### config.mk
export PLATFORM = asap7
export DESIGN_NAME = status_led_ctrl
export DESIGN_NICKNAME = d
export VERILOG_FILES = /design/src/rtl/status_led_ctrl_pkg.sv /design/src/rtl/status_led_ctrl_channel.sv /design/src/rtl/status_led_ctrl.sv
export SDC_FILE = /design/constraint.sdc
export NUM_CORES = 1
export LEC_CHECK = 0
export ABC_AREA = 1
export BUFFER_PORTS_ARGS = -buffer_cell BUFx2_ASAP7_75t_R
export CORE_MARGIN = 1
export CORE_UTILIZATION = 40
export CORNER = TC
export DETAILED_ROUTE_END_ITERATION = 8
export PLACE_DENSITY = 0.6
export REMOVE_ABC_BUFFERS = 1
export SLEW_MARGIN = 20
export SYNTH_ARGS = -nofsm -noshare
export SYNTH_HDL_FRONTEND = slang
export SYNTH_SLANG_ARGS = --single-unit
### constraint.sdc
# times in ps, capacitances in fF
create_clock -name i_clk -period 780 [get_ports i_clk]
set_input_delay 39 -clock i_clk [delete_from_list [all_inputs] [get_ports i_clk]]
set_output_delay 39 -clock i_clk [all_outputs]
set_load 0.5 [all_outputs]
### src/rtl/status_led_ctrl_pkg.sv
// Shared constants for the status LED controller: colours, channel modes and
// per-channel FSM state encodings.
package status_led_ctrl_pkg;

  // Colours are {R,G,B}
  localparam logic [2:0] COL_OFF  = 3'b000;
  localparam logic [2:0] COL_IDLE = 3'b100;
  localparam logic [2:0] COL_WR   = 3'b001;
  localparam logic [2:0] COL_INT  = 3'b011;
  localparam logic [2:0] COL_RST  = 3'b110;

  localparam logic [1:0] MODE_EVENT = 2'b00;
  localparam logic [1:0] MODE_OFF   = 2'b01;
  localparam logic [1:0] MODE_FORCE = 2'b10;
  localparam logic [1:0] MODE_BLINK = 2'b11;

  localparam logic [1:0] ST_IDLE     = 2'd0;
  localparam logic [1:0] ST_WR_SHOW  = 2'd1;
  localparam logic [1:0] ST_INT_SHOW = 2'd2;

  // Event colour shown for a given channel FSM state
  function automatic logic [2:0] state_colour(input logic [1:0] st);
    case (st)
      ST_WR_SHOW:  state_colour = COL_WR;
      ST_INT_SHOW: state_colour = COL_INT;
      default:     state_colour = COL_IDLE;
    endcase
  endfunction

endpackage

### src/rtl/status_led_ctrl_channel.sv
// One RGB channel: event FSM with pulse stretcher, config registers,
// mode-dependent colour select and PWM brightness gating.
//
// state       | meaning
// ------------+-------------------------------------------------------
// ST_IDLE     | no recent event, idle colour
// ST_WR_SHOW  | write event seen within the last STRETCH_CYCLES cycles
// ST_INT_SHOW | interrupt seen within the last STRETCH_CYCLES cycles;
//             | write strobes are ignored here and do not reload
module status_led_ctrl_channel
  import status_led_ctrl_pkg::*;
#(
  parameter int PWM_BITS       = 8,
  parameter int STRETCH_CYCLES = 1000
) (
  input  logic                  i_clk,
  input  logic                  i_reset,
  input  logic                  i_int_evt,
  input  logic                  i_wr_evt,
  input  logic                  i_cfg_we,
  input  logic [PWM_BITS+4:0]   i_cfg_wdata,
  input  logic [PWM_BITS-1:0]   i_pwm_cnt,
  input  logic                  i_blink_phase,
  output logic [2:0]            o_colour
);

  localparam int CNT_W = $clog2(STRETCH_CYCLES + 1);
  localparam logic [CNT_W-1:0] CNT_LOAD = CNT_W'(STRETCH_CYCLES);
  localparam logic [CNT_W-1:0] CNT_ONE  = CNT_W'(1);

  logic [1:0]          r_state;
  logic [CNT_W-1:0]    r_cnt;
  logic [PWM_BITS-1:0] r_bright;
  logic [1:0]          r_mode;
  logic [2:0]          r_colour;

  logic [2:0] w_base;
  logic [2:0] w_sel;
  logic       w_pwm_en;

  // Event FSM and stretch counter; interrupts win over writes and always reload
  always_ff @(posedge i_clk) begin
    if (i_reset) begin
      r_state <= ST_IDLE;
      r_cnt   <= '0;
    end else if (i_int_evt) begin
      r_state <= ST_INT_SHOW;
      r_cnt   <= CNT_LOAD;
    end else if (i_wr_evt && (r_state != ST_INT_SHOW)) begin
      r_state <= ST_WR_SHOW;
      r_cnt   <= CNT_LOAD;
    end else if (r_cnt == CNT_ONE) begin
      r_state <= ST_IDLE;
      r_cnt   <= '0;
    end else if (r_cnt != '0) begin
      r_cnt   <= r_cnt - CNT_ONE;
    end
  end

  // Config registers, written from the decoded channel strobe
  always_ff @(posedge i_clk) begin
    if (i_reset) begin
      r_bright <= '1;
      r_mode   <= MODE_EVENT;
      r_colour <= COL_OFF;
    end else if (i_cfg_we) begin
      r_colour <= i_cfg_wdata[PWM_BITS+4:PWM_BITS+2];
      r_mode   <= i_cfg_wdata[PWM_BITS+1:PWM_BITS];
      r_bright <= i_cfg_wdata[PWM_BITS-1:0];
    end
  end

  // Colour select by mode, then PWM gating; full-scale brightness never dims
  always_comb begin
    w_base = state_colour(r_state);
    w_sel  = COL_OFF;
    case (r_mode)
      MODE_EVENT: w_sel = w_base;
      MODE_OFF:   w_sel = COL_OFF;
      MODE_FORCE: w_sel = r_colour;
      MODE_BLINK: w_sel = ((r_state == ST_INT_SHOW) && !i_blink_phase) ? COL_OFF : w_base;
      default:    w_sel = COL_OFF;
    endcase
    w_pwm_en = (r_bright == {PWM_BITS{1'b1}}) || (i_pwm_cnt < r_bright);
    o_colour = w_pwm_en ? w_sel : COL_OFF;
  end

endmodule

### src/rtl/status_led_ctrl.sv
// Multi-channel RGB status indicator. Holds the shared PWM and blink
// timebases, the post-reset hold timer, config channel decode and the
// registered LED outputs.
module status_led_ctrl
  import status_led_ctrl_pkg::*;
#(
  parameter int NUM_CH         = 1,
  parameter int PWM_BITS       = 8,
  parameter int STRETCH_CYCLES = 1000,
  parameter int BLINK_DIV      = 500000,
  parameter int RESET_HOLD     = 1000
) (
  input  logic                  i_clk,
  input  logic                  i_reset,
  input  logic [NUM_CH-1:0]     i_int_evt,
  input  logic [NUM_CH-1:0]     i_wr_evt,
  input  logic                  i_cfg_we,
  input  logic [2:0]            i_cfg_sel,
  input  logic [PWM_BITS+4:0]   i_cfg_wdata,
  output logic [3*NUM_CH-1:0]   o_lights
);

  localparam int BLINK_W = $clog2(BLINK_DIV + 1);
  localparam int HOLD_W  = $clog2(RESET_HOLD + 1);
  localparam logic [BLINK_W-1:0] BLINK_LAST = BLINK_W'(BLINK_DIV - 1);
  localparam logic [HOLD_W-1:0]  HOLD_LOAD  = HOLD_W'(RESET_HOLD);
  localparam logic [HOLD_W-1:0]  HOLD_ONE   = HOLD_W'(1);

  logic [PWM_BITS-1:0] r_pwm_cnt;
  logic [BLINK_W-1:0]  r_blink_cnt;
  logic                r_blink_phase;
  logic [HOLD_W-1:0]   r_hold;
  logic [3*NUM_CH-1:0] r_lights;

  logic [NUM_CH-1:0]   w_cfg_we;
  logic [3*NUM_CH-1:0] w_colour;

  // Free-running PWM timebase shared by all channels
  always_ff @(posedge i_clk) begin
    if (i_reset) r_pwm_cnt <= '0;
    else         r_pwm_cnt <= r_pwm_cnt + 1'b1;
  end

  // Blink divider; phase flips each time the divider wraps
  always_ff @(posedge i_clk) begin
    if (i_reset) begin
      r_blink_cnt   <= '0;
      r_blink_phase <= 1'b0;
    end else if (r_blink_cnt == BLINK_LAST) begin
      r_blink_cnt   <= '0;
      r_blink_phase <= ~r_blink_phase;
    end else begin
      r_blink_cnt   <= r_blink_cnt + 1'b1;
    end
  end

  // Reset-hold down-counter; the reset edge itself shows the first hold cycle
  always_ff @(posedge i_clk) begin
    if (i_reset)             r_hold <= HOLD_LOAD;
    else if (r_hold != '0)   r_hold <= r_hold - HOLD_ONE;
  end

  for (genvar g = 0; g < NUM_CH; g++) begin : g_ch
    // Selects outside 0..NUM_CH-1 match no channel and are dropped
    assign w_cfg_we[g] = i_cfg_we && (i_cfg_sel == 3'(g));

    status_led_ctrl_channel #(
      .PWM_BITS       (PWM_BITS),
      .STRETCH_CYCLES (STRETCH_CYCLES)
    ) u_ch (
      .i_clk         (i_clk),
      .i_reset       (i_reset),
      .i_int_evt     (i_int_evt[g]),
      .i_wr_evt      (i_wr_evt[g]),
      .i_cfg_we      (w_cfg_we[g]),
      .i_cfg_wdata   (i_cfg_wdata),
      .i_pwm_cnt     (r_pwm_cnt),
      .i_blink_phase (r_blink_phase),
      .o_colour      (w_colour[3*g +: 3])
    );
  end

  // Output register: reset colour during hold, channel colours afterwards
  always_ff @(posedge i_clk) begin
    if (i_reset)               r_lights <= {NUM_CH{COL_RST}};
    else if (r_hold > HOLD_ONE) r_lights <= {NUM_CH{COL_RST}};
    else                       r_lights <= w_colour;
  end

  assign o_lights = r_lights;

endmodule

# Word level (Yosys, flattened, before mapping)

Cells that the tools add are included.
W data, S select, Z words.

Output and inout port bits: 3
Input bits: 21
Logic and storage cells: 58
Register bits: 66

Add/sub/neg operators: 4
Bitwise operators: 2
Magnitude comparators: 2
Eq/ne operators: 9
Multiplexer cells: 11
Reductions and logical operators: 17

Operator list:

| kind                    | number |
|---|---|
| $mux W10                | 4 |
| $reduce_bool A10 Y1     | 2 |
| $sub A10 B1 Y10 const B | 2 |
| $add A19 B1 Y19 const B | 1 |
| $eq A19 B19 Y1 const B  | 1 |
| $pmux W3 S4             | 1 |
| $eq A10 B1 Y1 const B   | 1 |
| $gt A10 B1 Y1 const B   | 1 |
| $add A8 B1 Y8 const B   | 1 |
| $eq A8 B8 Y1 const B    | 1 |
| $lt A8 B8 Y1            | 1 |
| $eq A2 B2 Y1 const B    | 3 |
| $mux W2                 | 3 |
| $mux W3                 | 2 |
| $pmux W3 S2             | 1 |
| $reduce_or A2 Y1        | 3 |
| $eq A2 B1 Y1 const B    | 2 |
| $reduce_bool A4 Y1      | 1 |
| $reduce_or A4 Y1        | 1 |
| $logic_and A1 B1 Y1     | 3 |
| $logic_not A3 Y1        | 1 |
| $reduce_bool A3 Y1      | 1 |
| $reduce_or A3 Y1        | 1 |
| $logic_not A2 Y1        | 1 |
| 5 further kinds         | 6 |

# Logic depth before layout (Yosys ltp)

Gate-level depths: netlist of the first run.

Word-level depth: 5
Mapped depth: 9

# Hierarchy

From an unflattened synthesis of the first run, not the netlist that was laid out.

Cell total of the unflattened synthesis: 418
Area total of the unflattened synthesis: 54.179 µm²

By module, submodules not included:

| module                  | area each (µm²) | cells each | instances |
|---|---|---|---|
| status_led_ctrl         | 32.776          | 253        | 1 |
| status_led_ctrl_channel | 21.403          | 165        | 1 |

# Least setup slack after synthesis of the first run

Ideal clock, no wire load.

Path kind: flip-flop to flip-flop
From: register r_blink_cnt[16]
To: register r_blink_cnt[10]
Data arrival time: 237.9 ps
Required time: 759.9 ps
Setup slack: 522.0 ps
Buffers on the path: 1
Cell stages (with the launch flop): 8
Library setup time: 20.1 ps
Path through: DFFHQNx1 NOR2x2 AND3x1 NAND2x1 NOR2x1 AOI21x1 BUFx6f AND3x2

Cells in the longest elaborated chain, start to end: 2

Ends and longest elaborated chain:

| item                              | RTL line              | text |
|---|---|---|
| start: declaration                | status_led_ctrl.sv:30 | `logic [BLINK_W-1:0] r_blink_cnt;` |
| start signal: assignment          | status_led_ctrl.sv:53 | `r_blink_cnt <= r_blink_cnt + 1'b1;` |
| $eq A19 B19 Y1                    | status_led_ctrl.sv:49 | `end else if (r_blink_cnt == BLINK_LAST) begin` |
| $reduce_or A2 Y1 (no source line) | n/a                   |  |

No other way between the ends.
A chain may end at the register's enable or synchronous reset.

# Worst setup path in the final report of the first run

From: register r_blink_cnt[0]
To: register r_blink_cnt[18]

Cells in the longest elaborated chain, start to end: 2

Ends and longest elaborated chain:

| item |
|---|
| branches (longest 2 deep; another with $add A19 B1 Y19) |

Parallel ways; which one is timed is not known.

==> results of run 1 <==
==> metrics by stage <==
stage	area, µm²	power [mW]	setup WS (ps)
finish	55.4	0.206	482
global route	55.4	0.213	463
CTS	55.3	0.208	479
detailed placement	53.7	0.140	432
global placement	53.7	0.140	437
floorplan	49.6	0.136	505
==> kinds of logic (layout without fill, tap and decap cells) <==
group / Yosys count / in the layout / share of synthesized area [%]
flip-flops: 66 / 66 / 38.2
buffers and inverters: 72 / 104 / 7.01
AND/OR/NAND/NOR: 187 / 187 / 37.4
adder cells (fa/ha/maj): 2 / 2 / 0.521
XOR/XNOR: 13 / 13 / 4.14
AO/OA/AOI/OAI: 59 / 59 / 12.7
==> synth_stat cells <==
cell / instances / share of area (%)
INVx2: 2 / 0.23
NOR3x1: 4 / 1.3
AND4x1: 5 / 1.0
XOR2x2: 6 / 1.9
OA211x2: 5 / 1.2
NOR3x2: 1 / 0.58
BUFx2: 6 / 0.87
AOI22x1: 1 / 0.29
AOI21x1: 14 / 3.2
OR4x2: 1 / 0.23
AOI211x1: 1 / 0.35
NOR2x1: 45 / 7.8
OA21x2: 5 / 1.0
BUFx4f: 1 / 0.23
NAND2x1: 47 / 8.2
XNOR2x2: 7 / 2.2
AND3x2: 2 / 0.41
INVx1: 62 / 5.4
OR3x1: 16 / 2.8
OAI21x1: 14 / 3.2
NAND2x2: 4 / 1.2
AO21x1: 18 / 3.1
DFFHQNx1: 66 / 38
NOR2x2: 6 / 1.7
MAJx2: 2 / 0.52
OAI22x1: 1 / 0.29
AND2x2: 24 / 4.2
AND2x4: 1 / 0.29
BUFx6f: 1 / 0.29
AND3x4: 6 / 2.4
NAND3x1: 3 / 0.96
OR4x1: 4 / 0.81
AND3x1: 17 / 3.0
NAND3x2: 1 / 0.58
==> metal layers <==
| layer | vias up | GRT usage [%] | routed length [µm] |
|---|---|---|---|
| M7 | - | 0 | 0 |
| M6 | 0 | 0 | 0 |
| M5 | 0 | 2.55 | 29 |
| M4 | 30 | 1.72 | 26 |
| M3 | 61 | 9.99 | 330 |
| M2 | 1576 | 12.4 | 326 |
| M1 | 1319 | - | - |
==> placed cells by master (no fill, tap or decap), types with 3 or more instances in the layout <==
cell	synthesis	final
DFFHQNx1	66	66
INVx1	62	62
NAND2x1	47	47
NOR2x1	45	45
BUFx2	6	27
AND2x2	24	24
AO21x1	18	18
AND3x1	17	17
OR3x1	16	16
OAI21x1	14	14
AOI21x1	14	14
BUFx4	0	9
XNOR2x2	7	7
NOR2x2	6	6
XOR2x2	6	6
AND3x4	6	6
AND4x1	5	5
OA21x2	5	5
OA211x2	5	5
OR4x1	4	4
NAND2x2	4	4
NOR3x1	4	4
NAND3x1	3	3
==> worst max-delay path, stage by stage, from the launching register on <==
cell	delay, ps
DFFHQNx1	74
NOR2x2	24
NAND2x2	23
NOR2x1	26
AOI21x1	76
INVx2	37
AOI21x1	20
==> power groups by stage <==
stage | logic [mW] | registers [mW] | clock network [mW]
after global placement | 0.0277 | 0.113 | 0
after floorplan | 0.0237 | 0.112 | 0
after global routing | 0.0295 | 0.109 | 0.0744
after CTS | 0.0281 | 0.109 | 0.0711
final | 0.0278 | 0.109 | 0.0694
after detailed placement | 0.0279 | 0.113 | 0
==> path summary, 6_finish.rpt <==
path / endpoint / slack, ps
min reg2reg: r_blink_cnt[11]$_SDFF_PP0_ / 57
max reg2reg: r_blink_cnt[18]$_SDFF_PP0_ / 482
min: g_ch[0].u_ch.r_mode[1]$_SDFFE_PP0P_ / 14
max: r_blink_cnt[18]$_SDFF_PP0_ / 482
==> state kept, by name, indices dropped and copies added, names as in the netlist, 3 cells and up <==
register / flops
g_ch.u_ch.r_bright: 8
g_ch.u_ch.r_cnt: 10
g_ch.u_ch.r_colour: 3
o_lights: 3
r_blink_cnt: 19
r_hold: 10
r_pwm_cnt: 8
==> layout make-up <==
type,count,area (µm²)
Inverter,64,2.83
Multi-Input combinational cell,261,27.6
Tap cell,82,2.39
Sequential cell,66,19.2
Clock inverter,1,0.0729
Clock buffer,15,1.57
Timing Repair Buffer,24,1.75
Fill cell,635,68.3
==> metrics.md, run 1 <==
| Metric | Value |
|---|---|
| Cells after Synth | `399` |
| DR WL/cell | `1.39 µm` |
| FF-to-FF Start | `r_blink_cnt[0]$_SDFF_PP0_` |
| Hold Crit Class | `input port to flop` |
| Sw Ratio | `25.8%` |
| Setup violations, final | `0` |
| Die area | `175 µm²` |
| Remaining DRCs | `0` |
| Final TNS setup | `0 ps` |
| Worst setup SP type | `flop` |
| Part of the power in the clock network | `around a third` |
| I/O pins | `24` |
| Power share of the sequential group | `between 50% and 60%` |
| Reg clk slew, reported paths | `approximately 20 ps` |
| CTS tree | `done` |
| Switching pwr | `~0.053 mW` |
| Number of max-cap violations | `0` |
| Initial Util | `40.7%` |
| Hold Startpoint | `i_cfg_wdata[9]` |
| Vias | `around 3000` |
| Hold-critical path depth | `3` |
| Antenna viol nets, final | `0` |
| Slew @ Worst Pin | `220 ps` |
| Fin. Hold Viols | `0` |
| Period minus WS final | `298 ps` |
| DRT iter0 DRCs | `slightly below 70` |
| Vias in the first global route | `just under 3000` |
| Mapped Area | `50.3 µm²` |
| Avg Synthesized Cell Area | `roughly 0.13 µm²` |
| All-Layer GR Usage | `under 10%` |
| Critical Path End Type | `flop` |
| Area Overhead vs Synth | `10.1%` |
| PostCTS Resize Cnt | `0` |
| Final clock skew | `a little over 4 ps` |
| DP HPWL | `543 µm` |
| Relative slew slack | `31.2%` |
| First-pass GRT wire length | `between 1000 and 1500 µm` |
| Final Max Tran Viols | `0` |
| Post-synthesis sequential area ratio | `38.2%` |
| Grt ovf | `0` |
| Worst skew pair latency | `around 62 ps` |
| Power Density | `roughly 3700 nW/µm²` |
| Core region area | `124 µm²` |
| Antenna diodes | `0` |
| Worst-case clock buffer depth | `2` |
| WHS | `about 14 ps` |
| NumNets Final | `around 450` |
| Static Leakage | `45.8 nW` |
| Post-CTS Setup Bufs | `0` |
| Critical path arrival | `about 340 ps` |
| Placed insts | `between 400 and 500` |
| Placer Congestion | `approximately 0.5` |
| Post-Route WL | `around 710 µm` |
| Die Y | `about 13 µm` |
| Power Internal | `~0.15 mW` |
| Worst IR drop on VDD | `approximately 1.2 mV` |
| RSZ-0062 raised after global routing | `false` |
| #FFs+latches synth | `66` |
| Synth warn | `1` |
| Port bufs | `23` |
| Pin count of the biggest net entering global routing | `27` |
| Critical path peak fanout | `15` |
| Final Non-Filler Cells | `approximately 500` |
| Outcome | `finished, final reports clean` |
| DR vias/cell | `about 5.8` |
| Final core utilization | `between 40% and 50%` |
| Fmax achieved | `approximately 3.4 GHz` |
| Worst EP required | `slightly above 800 ps` |
| Die W | `13.2 µm` |
| Clock root cell | `BUFx4` |
| Hold-fix buffer count after cts | `0` |
| # H-tree levels | `3` |
| Clock sinks | `66` |
| Fraction of layout cells with a size suffix above 1 | `between 20% and 30%` |
| Critical path class | `flop to flop` |
| Distinct cells, synth | `34` |
| CTS buffer count | `9` |
| Pre-Repair DR Iteration Count | `3` |
| Comb pwr share | `between 10% and 20%` |
| FP Rows | `between 40 and 50` |
| Final worst-path cycle share | `roughly two fifths` |
| R2R depth | `6` |
| Crit path launch | `r_blink_cnt[0]$_SDFF_PP0_` |
(Power assumes the default switching activity.)
==> inputs of run 2 (changes only) <==
Clock period 780 ps to 274 ps, I/O delays scaled along.
==> metrics.md, run 2 (same netlist as run 1, synthesis figures left out) <==
| Metric | Value |
|---|---|
| Final worst-path cycle share | `94.2%` |
| Power share of the sequential group | `48.5%` |
| Worst IR drop on VDD | `5.40 mV` |
| M2 usage | `around an eighth` |
| Pre-Repair DR Iteration Count | `4` |
| # H-tree levels | `3` |
| Worst setup SP type | `flop` |
| Comb pwr share | `13.5%` |
| Remaining DRCs | `0` |
| Port bufs | `23` |
| Largest register by flop count | `r_blink_cnt` |
| All-Layer GR Usage | `5.55%` |
| Final clock skew | `around 3.5 ps` |
| Outcome | `finished, final reports clean` |
| Sw Ratio | `24.8%` |
| Switching pwr | `roughly 0.16 mW` |
| WHS | `2.97 ps` |
| NumNets Final | `~470` |
| Critical path class | `flop to flop` |
| Biggest regs | `r_blink_cnt: 19 flops, g_ch.u_ch.r_cnt: 10 flops, r_hold: 10 flops` |
| Pre-CTS setup slack | `roughly 13 ps` |
| FP Rows | `41` |
| Reg clk slew, reported paths | `roughly 22 ps` |
| M3 Usage GRT | `roughly a tenth` |
| Part of the power in the clock network | `between 30% and 40%` |
| Commonest non-fill, non-tap cell in the layout | `DFFHQNx1` |
| Number of max-cap violations | `0` |
| Critical path peak fanout | `4` |
| Post-CTS Setup Bufs | `0` |
| CTS tree | `done` |
| Final Max Tran Viols | `0` |
| Die W | `between 10 and 15 µm` |
| Worst EP required | `323 ps` |
| Worst-case clock buffer depth | `2` |
| Slew @ Worst Pin | `slightly below 80 ps` |
| Area Overhead vs Synth | `14.9%` |
| Core region area | `between 100 and 150 µm²` |
| Most Crowded Layer GR | `M2` |
| DRT iter0 DRCs | `50` |
| Period minus WS final | `~260 ps` |
| Clock sinks | `66` |
| DR vias/cell | `slightly below 6` |
| Capturing point of the worst reg2reg path | `g_ch[0].u_ch.r_cnt[3]$_SDFFE_PP0P_` |
| Clock root cell | `BUFx4` |
| Power Density | `roughly 11000 nW/µm²` |
| Antenna diodes | `0` |
| R2R depth | `9` |
| CTS buffer count | `9` |
| R2R setup slack | `roughly 16 ps` |
| I/O pins | `24` |
| First-pass GRT wire length | `1270 µm` |
| Most frequent cells in the layout | `66 x DFFHQNx1, 62 x INVx1, 47 x NAND2x1` |
| Hold-fix buffer count after cts | `18` |
| Worst skew pair latency | `63 ps` |
| Hold Startpoint | `i_int_evt` |
| Setup violations, final | `0` |
| Antenna viol nets, final | `0` |
| FF-to-FF Start | `g_ch[0].u_ch.r_cnt[0]$_SDFFE_PP0P_` |
| Relative slew slack | `about 75%` |
| Worst Hold Path EP | `g_ch[0].u_ch.r_state[0]$_SDFFE_PP0P_` |
| Critical Path End Type | `flop` |
| Vias in the first global route | `roughly 3000` |
| Die area | `around 170 µm²` |
| Vias | `3104` |
| Die Y | `about 13 µm` |
| Global-route M4 utilization | `~1.8%` |
| DR WL/cell | `approximately 1.3 µm` |
| Pin count of the biggest net entering global routing | `27` |
| Static Leakage | `approximately 49 nW` |
| Fmax achieved | `just under 4 GHz` |
| PostCTS Resize Cnt | `0` |
| Final Non-Filler Cells | `~540` |
| Power Internal | `between 0.4 and 0.5 mW` |
| Fraction of layout cells with a size suffix above 1 | `a little under a third` |
| Slack of the critical path | `15.9 ps` |
| Hold-critical path depth | `4` |
| Placer Congestion | `between 0.5 and 0.6` |
| Post-Route WL | `a little over 700 µm` |
| RSZ-0062 raised after global routing | `false` |
| Fin. Hold Viols | `0` |
| Largest register FFs | `19` |
| Placed insts | `~500` |
| Hold Crit Class | `input port to flop` |
| Initial Util | `around two fifths` |
| Grt ovf | `0` |
| DP HPWL | `roughly 550 µm` |
| Critical path arrival | `slightly above 300 ps` |
run 2: changes by cell type in the layout (fill, tap and decap cells not counted), sizes merged:
cell and change:
BUF +24, INV +1
run 2: per-layer routing:
layer | routed length (µm) | vias up
M6 | 0 | 0
M5 | 33 | 0
M4 | 38 | 28
M3 | 318 | 89
M2 | 327 | 1618
M7 | 0 | -
M1 | - | 1369
run 2: layout make-up:
class | instances | area (µm²)
tap | 82 | 2.39
clock inverter | 2 | 0.146
timing repair buffer | 49 | 3.73
sequential | 66 | 19.2
multi-input combinational | 261 | 27.6
inverter | 64 | 2.83
clock buffer | 14 | 1.95
fill | 639 | 65.9
run 2: critical path, cell delays in order, from the launching register on:
cell	delay, ps
DFFHQNx1	66
NAND2x2	26
NOR2x2	19
NAND2x2	18
INVx2	17
NAND2x2	22
NOR2x2	23
NOR2x2	23
OAI21x1	16
AOI21x1	13
run 2: worst max-delay path by stage:
stage                     cells past startpoint                                from  slack, ps                                 end
after floorplan                               7          r_blink_cnt[16]$_SDFF_PP0_       -0.9          r_blink_cnt[17]$_SDFF_PP0_
after global placement                        9  g_ch[0].u_ch.r_cnt[0]$_SDFFE_PP0P_         18  g_ch[0].u_ch.r_cnt[3]$_SDFFE_PP0P_
after detailed placement                      9  g_ch[0].u_ch.r_cnt[0]$_SDFFE_PP0P_         13  g_ch[0].u_ch.r_cnt[3]$_SDFFE_PP0P_
after CTS                                     9  g_ch[0].u_ch.r_cnt[0]$_SDFFE_PP0P_         15  g_ch[0].u_ch.r_cnt[3]$_SDFFE_PP0P_
after global routing                          9  g_ch[0].u_ch.r_cnt[0]$_SDFFE_PP0P_          2  g_ch[0].u_ch.r_cnt[3]$_SDFFE_PP0P_
final                                         9  g_ch[0].u_ch.r_cnt[0]$_SDFFE_PP0P_         16  g_ch[0].u_ch.r_cnt[3]$_SDFFE_PP0P_
run 2: power groups by stage:
stage	logic, mW	registers [mW]	clock network, mW
after floorplan	0.0674	0.319	0
after global placement	0.0815	0.320	0
after detailed placement	0.0819	0.320	0
after CTS	0.0865	0.309	0.247
after global routing	0.0910	0.309	0.257
final	0.0859	0.308	0.242
run 2: per-stage QoR:
stage | TNS (ps) | instance area, µm² | total power, mW | utilization [%]
floorplan | -1.74 | 49.6 | 0.387 | -
global placement | 0 | 54.4 | 0.401 | 43.9
detailed placement | 0 | 54.4 | 0.402 | 43.9
CTS | 0 | 57.8 | 0.642 | 46.7
global route | 0 | 57.9 | 0.657 | 46.8
finish | 0 | 57.9 | 0.636 | 46.8
==> inputs of run 3 (changes only) <==
Settings changed: ABC_AREA 1 to unset.
==> metrics.md, run 3 <==
| Metric | Value |
|---|---|
| Outcome | `complete, but fails checks` |
| Failing checks | `negative setup slack` |
| Avg Synthesized Cell Area | `roughly 0.13 µm²` |
| Critical path's slowest cell | `DFFHQNx1` |
| Die W | `~13 µm` |
| NumNets Final | `about 440` |
| Buf+Inv Stages, Crit Path | `0` |
| Core region area | `~110 µm²` |
| Die Y | `roughly 13 µm` |
| Critical path class | `flop to flop` |
| Worst-case clock buffer depth | `2` |
| FP Rows | `38` |
| # H-tree levels | `3` |
| Largest register by flop count | `r_blink_cnt` |
| Area occupied by multi-input gates | `22.9 µm²` |
| Worst setup SP type | `flop` |
| Fmax achieved | `around 3.4 GHz` |
| Tot Pwr | `roughly 0.58 mW` |
| First-pass GRT wire length | `roughly 1200 µm` |
| Layout filler cell count | `583` |
| Critical path peak fanout | `4` |
| Final TNS setup | `-62.8 ps` |
| Final Max Tran Viols | `0` |
| Post-synthesis sequential area ratio | `a little over two fifths` |
| Cells after Synth | `approximately 340` |
| Post-layout instance area | `53.9 µm²` |
| #FFs+latches synth | `66` |
| Top_reg_cell synth | `DFFHQNx1` |
| Synth warn | `1` |
| Worst Hold Path EP | `g_ch[0].u_ch.r_cnt[9]$_SDFFE_PP0P_` |
| DR WL/cell | `1.39 µm` |
| All-Layer GR Usage | `5.79%` |
| Largest register FFs | `19` |
| Post-Route WL | `between 600 and 700 µm` |
| Synth cell count leaders | `66 x DFFHQNx1, 34 x NAND2x1, 32 x INVx1, 28 x AND3x1, 23 x AND2x2` |
| Ys async rst share | `0%` |
| Commonest non-fill, non-tap cell in the layout | `DFFHQNx1` |
| Hold-critical path depth | `3` |
| Static Leakage | `50.5 nW` |
| Antenna diodes | `0` |
| FF-to-FF Start | `r_blink_cnt[4]$_SDFF_PP0_` |
| Most frequent cells in the layout | `66 x DFFHQNx1, 63 x BUFx2, 34 x NAND2x1` |
| Sequential cell area | `roughly 19 µm²` |
| Clock root cell | `BUFx2` |
| Capturing point of the worst reg2reg path | `r_blink_cnt[17]$_SDFF_PP0_` |
| Worst-path cell chain | `OR5x1 > OR4x1 > OR4x1 > OR2x2 > XOR2x2 > AND2x2` |
| CP delay by family, top | `simple AND/OR/NAND/NOR gates` |
| DP HPWL | `around 490 µm` |
| Hold Startpoint | `i_reset` |
| Grt ovf | `0` |
| Period minus WS final | `between 200 and 300 ps` |
| Die area | `about 160 µm²` |
| Clock sinks | `between 60 and 70` |
| Critical path arrival | `~340 ps` |
| Hold Crit Class | `input port to flop` |
| Initial Util | `between 40 and 50%` |
| Power Density | `approximately 11000 nW/µm²` |
| Port bufs | `23` |
| Remaining DRCs | `0` |
| Most frequent CP cell | `OR4x1` |
| Area leader, netlist | `DFFHQNx1` |
| Final clock skew | `~6 ps` |
| Critical Path End Type | `flop` |
| Pin count of the biggest net entering global routing | `28` |
| Top-count cell post-synth | `DFFHQNx1` |
| Final worst-path cycle share | `108%` |
| I/O pins | `24` |
| Relative slew slack | `about three quarters` |
| Number of max-cap violations | `0` |
| Placer Congestion | `just over 0.5` |
| Distinct cells, synth | `27` |
| Worst skew pair latency | `just over 60 ps` |
| Mapped Area | `about 44 µm²` |
| Area Overhead vs Synth | `21.9%` |
| Yosys top cell area share | `43.5%` |
| Slew @ Worst Pin | `between 70 and 80 ps` |
| Max incr delay on CP | `~57 ps` |
| RSZ-0062 raised after global routing | `true` |
| Slack of the critical path | `-23.1 ps` |
| Pre-Repair DR Iteration Count | `4` |
| Worst EP required | `between 300 and 400 ps` |
| Crit path launch | `r_blink_cnt[4]$_SDFF_PP0_` |
| CTS tree | `done` |
| Vias in the first global route | `slightly below 3000` |
| Fin. Hold Viols | `0` |
| Reg clk slew, reported paths | `32 ps` |
| R2R setup slack | `-23 ps` |
| CTS buffer count | `9` |
| Synth area leaders | `DFFHQNx1 44%, NAND2x1 6.7%, AND3x1 5.5%, AND2x2 4.5%, AO21x1 4.2%` |
| DRT iter0 DRCs | `between 80 and 90` |
| Setup violations, final | `5` |
| Fraction of layout cells with a size suffix above 1 | `between 40% and 50%` |
| Vias | `between 3000 and 4000` |
| Worst IR drop on VDD | `3.30 mV` |
| R2R depth | `6` |
| Biggest regs | `r_blink_cnt: 19 flops, g_ch.u_ch.r_cnt: 10 flops, r_hold: 10 flops` |
| Antenna viol nets, final | `0` |
| Cell Area, Placed | `between 40 and 50 µm²` |
| DR vias/cell | `around 6` |
-- run 3: cell count changes after synthesis, moves of 6 or more --
cell,previous run,this run
NOR2x1,45,12
INVx1,62,32
OR2x2,0,15
NAND2x1,47,34
AND3x1,17,28
OA211x2,5,13
AOI21x1,14,7
AND3x4,6,0
NOR2x2,6,0
-- run 3: worst register-to-register path, stage by stage (launching register included) --
cell	delay [ps]
DFFHQNx1	57
OR5x1	54
OR4x1	45
OR4x1	43
OR2x2	31
XOR2x2	35
AND2x2	19
-- run 3: cell families after synthesis --
| family | synth area share (%) |
|---|---|
| buffers and inverters | 4.68 |
| flip-flops | 43.5 |
| adder cells (fa/ha/maj) | 0.593 |
| XOR/XNOR | 4.71 |
| AO/OA/AOI/OAI | 16.2 |
| AND/OR/NAND/NOR | 30.4 |
-- run 3: worst max path at each step --
stage / end / slack (ps) / depth (start not counted)
2_1_floorplan: r_blink_cnt[17]$_SDFF_PP0_ / -53 / 6
3_3_place_gp: r_blink_cnt[17]$_SDFF_PP0_ / -30 / 6
3_5_place_dp: r_blink_cnt[17]$_SDFF_PP0_ / -32 / 6
4_1_cts: r_blink_cnt[17]$_SDFF_PP0_ / -24 / 6
5_1_grt: r_blink_cnt[17]$_SDFF_PP0_ / -28 / 6
6_report: r_blink_cnt[17]$_SDFF_PP0_ / -23 / 6
-- run 3: layout make-up --
| type | instances | area share (%) |
|---|---|---|
| Multi-Input combinational cell | 230 | 42.5 |
| Sequential cell | 66 | 35.7 |
| Timing Repair Buffer | 82 | 12.1 |
| Tap cell | 76 | 4.11 |
| Clock buffer | 15 | 3.00 |
| Inverter | 32 | 2.60 |
-- run 3: what timing repair did --
item                                   4_1_cts  5_1_grt
resized for setup                            2        0
pin swaps                                    6        4
setup endpoints to repair                    4        8
setup buffers                                4        1
hold buffers                                22        7
endpoints found under the hold margin       16        7
-- run 3: through the flow --
| step | setup slack (ps) | std cells | utilization, % | hold slack (ps) |
|---|---|---|---|---|
| 6_report | -23.1 | 501 | 50.2 | 4.66 |
| 4_1_cts | -23.6 | 494 | 49.7 | 0.879 |
| 3_5_place_dp | -32.2 | 453 | 46.3 | 45.8 |
| 5_1_grt | -27.9 | 501 | 50.2 | 0.434 |
| 3_3_place_gp | -30.4 | 453 | 46.3 | 45.2 |
| 2_1_floorplan | -53.3 | 328 | - | 8.41 |
-- run 3: report_power, final --
group          total, mW  internal [mW]  switching, mW
combinational     0.0788         0.0453         0.0335
sequential         0.305          0.296        0.00957
clock              0.196          0.101         0.0957
total              0.580          0.441          0.139
-- run 3: metal layers --
layer	share of wire, %	global-route usage, %	wire, µm	vias to the layer above
M1	-	-	-	1322
M2	44	13.4	307	1594
M3	47	11.1	328	74
M4	4.9	1.74	34	31
M5	3.6	2.15	25	0
M6	0	0	0	0
M7	0	0	0	-
